==> src/rtl/ucsbece154b_gshare_bp.sv <==
// ucsbece154b_gshare_bp: gshare predictor with a tagged direct-mapped BTB,
// a PHT of 2-bit saturating counters and a global history register.
module ucsbece154b_gshare_bp #(
    parameter int NUM_BTB_ENTRIES = 32,
    parameter int NUM_GHR_BITS = 5
) (
    input  logic                    clk,
    input  logic                    reset,
    input  logic [31:0]             pc_i,
    output logic                    BranchTaken_o,
    output logic [31:0]             BTBtarget_o,
    output logic [NUM_GHR_BITS-1:0] PHTreadaddress_o,
    input  logic                    BTBwe_i,
    input  logic [31:0]             BTBwritepc_i,
    input  logic [31:0]             BTBwritedata_i,
    input  logic [6:0]              BTBop_i,
    input  logic                    PHTwe_i,
    input  logic                    PHTincrement_i,
    input  logic [NUM_GHR_BITS-1:0] PHTwriteaddress_i,
    input  logic                    GHRreset_i
);
    localparam int BI = $clog2(NUM_BTB_ENTRIES);
    localparam int TW = 30 - BI;
    localparam int PN = 1 << NUM_GHR_BITS;

    logic [NUM_BTB_ENTRIES-1:0] valid, is_jump, is_branch;
    logic [TW-1:0]              tag [NUM_BTB_ENTRIES];
    logic [31:0]                target [NUM_BTB_ENTRIES];
    logic [1:0]                 pht [PN];
    logic [NUM_GHR_BITS-1:0]    ghr;
    logic [BI-1:0]              ridx, widx;
    logic [1:0]                 wctr;
    logic                       hit;

    assign ridx = pc_i[BI+1:2];
    assign widx = BTBwritepc_i[BI+1:2];
    assign wctr = pht[PHTwriteaddress_i];
    // Outputs are forced quiet while reset is held since state clears only at the edge
    assign hit = !reset && valid[ridx] && tag[ridx] == pc_i[31:BI+2];
    assign PHTreadaddress_o = reset ? pc_i[NUM_GHR_BITS+1:2] : ghr ^ pc_i[NUM_GHR_BITS+1:2];
    assign BranchTaken_o = hit && (is_jump[ridx] || (is_branch[ridx] && pht[PHTreadaddress_o][1]));
    assign BTBtarget_o = hit ? target[ridx] : '0;

    always_ff @(posedge clk) begin
        if (reset) begin
            valid <= '0;
            ghr <= '0;
            for (int i = 0; i < PN; i++) pht[i] <= 2'b01;
        end else begin
            if (BTBwe_i) valid[widx] <= 1'b1;
            if (PHTwe_i) pht[PHTwriteaddress_i] <= PHTincrement_i ? (wctr == 2'b11 ? wctr : wctr + 2'd1)
                                                                  : (wctr == 2'b00 ? wctr : wctr - 2'd1);
            ghr <= GHRreset_i ? '0 : PHTwe_i ? {ghr[NUM_GHR_BITS-2:0], PHTincrement_i} : ghr;
        end
    end

    always_ff @(posedge clk) begin
        if (BTBwe_i) begin
            tag[widx] <= BTBwritepc_i[31:BI+2];
            target[widx] <= BTBwritedata_i;
            is_jump[widx] <= BTBop_i == 7'b1101111 || BTBop_i == 7'b1100111;
            is_branch[widx] <= BTBop_i == 7'b1100011;
        end
    end
endmodule
==> config.mk <==
export PLATFORM = ihp-sg13g2
export DESIGN_NAME = ucsbece154b_gshare_bp
export DESIGN_NICKNAME = d
export VERILOG_FILES = /design/src/rtl/ucsbece154b_gshare_bp.sv
export SDC_FILE = /design/constraint.sdc
export NUM_CORES = 2
export LEC_CHECK = 0
export ABC_AREA = 1
export BUFFER_PORTS_ARGS = -buffer_cell sg13g2_buf_2
export CAP_MARGIN = 30
export CELL_PAD_IN_SITES_DETAIL_PLACEMENT = 2
export CELL_PAD_IN_SITES_GLOBAL_PLACEMENT = 2
export CORE_UTILIZATION = 46
export CTS_CLUSTER_DIAMETER = 80
export DETAILED_ROUTE_END_ITERATION = 7
export GPL_TIMING_DRIVEN = 0
export PLACE_DENSITY_LB_ADDON = 0.1
export SLEW_MARGIN = 5
export SYNTH_ARGS = -nofsm -noshare
export SYNTH_HDL_FRONTEND = slang
export SYNTH_SLANG_ARGS = --single-unit
==> constraint.sdc <==
create_clock -name clk -period 2.3 [get_ports clk]
set_input_delay 0 -clock clk [delete_from_list [all_inputs] [get_ports clk]]
set_output_delay 0 -clock clk [all_outputs]
set_load 0.005 [all_outputs]
# --- Yosys cells after proc, flatten, opt, wreduce, memory -nomap -nowiden ---
# Memories as Yosys holds them, arrays and structs flattened.
# Cells that the tools add are included.
totals:
  mem_bits_ro: 0
  word_cells: 55
  latch_bits: 0
  regBits: 101
  mem_count: 3
  mem_bits_rw: 1888
  output_inout_bits: 38
  inputBits: 114
memory_table:
  columns: ["name", "depth", "width", "read_ports", "rd_ports_with_merged_regs", "wr", "line", "rtl"]
  rows:
  - ["target", 32, 32, 1, 0, 1, "28", "logic [31:0] target [NUM_BTB_ENTRIES];"]
  - ["tag", 32, 25, 1, 0, 1, "27", "logic [TW-1:0] tag [NUM_BTB_ENTRIES];"]
  - ["pht", 32, 2, 2, 0, 32, "29", "logic [1:0] pht [PN];"]
op_classes:
  magnitude_cmp: 3
  div_mod_pow: 0
  n_mux: 25
  shift: 0
  multipliers: 0
  n_eq_ne: 5
  bitwise: 2
  n_reduce_logical: 11
  addsub: 2
op_table:
  columns: ["cell", "n"]
  rows:
  - ["$bwmux 32", 2]
  - ["$mux 32", 1]
  - ["$or 32x32->32", 1]
  - ["$eq 25x25->1", 1]
  - ["$eq 7x7->1 const B", 3]
  - ["$bmux 1 s5", 3]
  - ["$lt 5x6->1 const B", 2]
  - ["$mux 1", 12]
  - ["$mux 5", 2]
  - ["$mux 2", 4]
  - ["$demux 1 s5", 1]
  - ["$ge 5x1->1 const B", 1]
  - ["$logic_and 1x1->1", 5]
  - ["$xor 5x5->5", 1]
  - ["$reduce_or 2->1", 2]
  - ["$add 2x1->2 const B", 1]
  - ["$eq 2x2->1 const B", 1]
  - ["$logic_not 2->1", 1]
  - ["$logic_or 1x1->1", 2]
  - ["$sub 2x1->2 const B", 1]
  - ["$logic_not 1->1", 1]

# --- Depth between registers and ports, before layout ---
# An unclocked memory read counts as a cell.
logic_depth:
  ltp_word: 6
  depth_mapped: 21
  depth_no_buf: 17

# --- Worst setup path before layout ---
# Ideal clock, no wire load.
synth_timing:
  kind: "input to output"
  start: "input port pc_i[2]"
  end: "output port BTBtarget_o[10]"
  cell_stages: 19
  n_path_buf: 7
  arrival_time_ps: 1310
  t_required_ps: 2300
  slack_ps: 990
  path_cell_list: "buf_16 > inv_8 > buf_16 > buf_16 > buf_16 > buf_16 > nor2_2 > nand2_2 > nand3_1 > nand3_1 > nand3_1 > nand3_1 > nor2_2 > nand2_2 > nor2_2 > nand3_1 > buf_8 > buf_16 > nor3_2"
synth_via:
  elab_chain_len: 5
  word_cells_on_any_way: 8
  cone_classes: "eq/ne: 1; mux: 3; reduce/logical: 2; memory: 2"
synth_lines:
  columns: ["item", "line", "rtl"]
  rows:
  - ["start, declared", "9", "input logic [31:0] pc_i,"]
  - ["parallel branches: the longest is 4 deep, another holds $mem_v2 32x25", null, null]
  - ["$mux 32 *", "42", "assign BTBtarget_o = hit ? target[ridx] : '0;"]
  - ["end, declared", "11", "output logic [31:0] BTBtarget_o,"]
# Mark *: on every way between the ends. The select of a mux whose other input is x is not followed.

# --- Worst setup path after layout ---
layout_timing:
  start: "input port pc_i[3]"
  end: "output port BTBtarget_o[29]"
# Same word-level chain as after synthesis.

==> impl_metrics.csv <==
group,metric,value,unit
run_status,status,"finished with violations",
run_status,violations,"fanout limit, setup timing",
drt,finalWirelength,1090,mm
logic_synthesis,synth_top_cell_by_area,"dfrbpq_1",
logic_synthesis,synthCells,11400,
finish,multi_input_area,67300,um2
pwr,p_leak,11800,nW
cts,cts_tree,"built",
timing,fmax,324,MHz
drt,drt_first_pass_iters,5,
worst_setup_path,start_kind,"input pin",
timing,slew_violations,0,
die,tap_cells,0,
die,rows,166,
finish,drive_gt1_share,12.2,%
finish,final_common_cell,"nand2_1",
timing,relSlewSlack,69.8,%
timing,fin_skew,8.86,ps
cts,clk_latency,480,ps
die,dieWidth,666,um
timing,finalCritPeriodShare,134,%
cts,cts_sinks,1989,
timing,timing.final.ws_setup,-784,ps
drt,routedWlPerCell,72.0,um
drt,drc,0,
finish,nNetsFinal,15100,
place,hpwl,771,mm
finish,regArea,97500,um2
drt,drt_iter0_markers,19100,
worst_setup_path,path_max_fanout,8,
grt,grt_pass1_wl,1320,mm
grt,grt_max_degree,17,
logic_synthesis,ys_seq_area_share,53.2,%
pwr,ir_worst_vdd,0.0154,V
logic_synthesis,netlist_area,183000,um2
cts,htree_levels,6,
die,dieHeight,666,um
die,start_util,46.3,%
finish,layout_common_cells,"nand2_1 (2580), o21ai_1 (2243), tiehi (1989), dfrbpq_1 (1982), nand3_1 (1086)",
finish,syn_to_final_growth,25.1,%
flow_run,max_cap_viol_count,0,
worst_setup_path,endpoint_kind,"primary output",
worst_hold_path,hold_class,"input pin to flop",
cts,cts.clk_slew.worst_paths,30,ps
die,coreArea,395000,um2
grt,grt_pass1_vias,107000,
place,pre_cts_ws,-3550,ps
logic_synthesis,synth.distinct_cells,34,
place,place_congestion,0.607,
drt,drtAntennaViolNets,0,
logic_synthesis,yosys_register_bits,1989,
place,numPortBuffers,132,
grt,grt_overflow,0,
cts,max-clock-path-buffers,4,
logic_synthesis,ys.flop_type,"dfrbpq_1",
finish,n_fill_cell,23500,
worst_setup_path,crit_required,2300,ps
drt,vias_per_cell,8.08,
timing,setup_violations,52,
grt,grt_usage,29.0,%
logic_synthesis,synth_area_leaders,"dfrbpq_1 (53%), o21ai_1 (11%), nand2_1 (10%)",
timing,hold_viol_final,0,
timing,rsz0062_at_grt,"yes",
pwr,p_per_area,467,nW/um2
timing,period_needed,3080,ps
drt,vias,122000,
die,io_pins,152,
die,fp.dieArea,443000,um2
logic_synthesis,syn_avg_cell_area,16.0,um2
worst_setup_path,worstSetupPathType,"input pin to primary output",
timing,drv_fanout,7,
logic_synthesis,yosysWarningCount,1,
logic_synthesis,synth_top_area_share,53.2,%
pwr,power,107,mW
cts,cts-buffers-inserted,332,
grt,grt_antenna_before_repair,24,
timing,tightest_slew,756,ps
worst_setup_path,arrival,3080,ps
cts,cts-root-buf,"buf_16",
## path summary, 6_finish.rpt
check | end | cells past startpoint | startpoint | slack (ps)
max | BTBtarget_o[29] | 18 | pc_i[3] | -780
min | ghr[2] | 4 | PHTwe_i | 240
max reg2reg | pht[4][1] | 10 | pht[7][1] | 370
min reg2reg | target[27][8] | 2 | target[27][8] | 290
## cell usage after synthesis, types with 5 or more instances
cell,n
a21oi_2,31
a22oi_1,116
nor3_2,32
a21oi_1,495
nor2_1,183
dfrbpq_1,1989
o21ai_1,2243
nand2b_2,5
nor2b_1,43
buf_4,88
nand2_2,38
buf_16,117
nor2_2,12
nand2b_1,711
inv_2,5
inv_1,570
mux2_1,34
a221oi_1,21
nand2_1,2605
buf_2,443
nand3_1,1086
nor3_1,37
nor4_1,5
buf_1,329
a21o_1,36
and2_1,6
buf_8,101
nand3b_1,39
## stage by stage
stage	instances	area, um2	hold WS (ps)	util, %	TNS (ps)
finish	15100	229000	237	57.9	-23600
floorplan	13400	198000	55.8	-	0
global placement	13600	199000	147	50.2	-13470
CTS	15000	228000	52.3	57.8	-15840
detailed placement	14500	206000	151	52.1	-124270
global route	15100	229000	95.5	57.9	-23720
## registers in the layout (all words and copies together), names as in the netlist
name / cells
ghr: 5
is_branch: 32
is_jump: 32
target: 1024
tag: 800
pht: 64
valid: 32
## what timing repair did
| action | CTS | global route |
|---|---|---|
| pin swaps | 129 | 62 |
| setup buffers | 63 | 13 |
| hold endpoints to repair | 383 | 0 |
| endpoints found under the setup margin | 35 | 96 |
| hold buffers | 79 | 0 |
| resized for setup | 951 | 58 |
## where the power goes
group	internal, mW	switching (mW)
Sequential	54.7	2.85
Clock	21.4	13.2
Combinational	4.78	10.1
## worst max-delay path: stages
cell and delay (ps):
buf_8 70, buf_8 80, buf_8 120, buf_8 110, buf_8 120, buf_8 120
buf_4 190, buf_4 150, buf_4 160, buf_2 150, buf_1 330, buf_4 290
buf_4 240, nand3_1 270, a21oi_1 210, a21oi_2 170, nor3_2 160, buf_2 110
## area by class of cell
| cell class | count | share of cell area [%] |
|---|---|---|
| tie | 1989 | 6.30 |
| clock buffer | 338 | 6.68 |
| buffer | 1077 | 7.21 |
| sequential | 1989 | 42.6 |
| clock inverter | 12 | 0.0317 |
| timing repair buffer | 1277 | 6.35 |
| multi-input combinational | 7784 | 29.4 |
| inverter | 581 | 1.41 |
| antenna | 25 | 0.0594 |
## logic make-up after synthesis
family	share of synthesized area, %
and+or+nand+nor	21.3
AOI/OAI and AO/OA	14.9
DFF	53.2
buffers and inverters	10.2
muxes	0.337
xor gates and xnor gates	0.0317
other	0.00396
## per-layer routing
metal	global-route usage, %	vias to the layer above	wire length (um)
Metal5	0.601	-	18700
Metal4	18.4	1947	256000
Metal3	40.1	14000	402000
Metal2	60.2	61100	410000
Metal1	-	44700	-
Note: power is estimated with default switching activity, not from simulation.
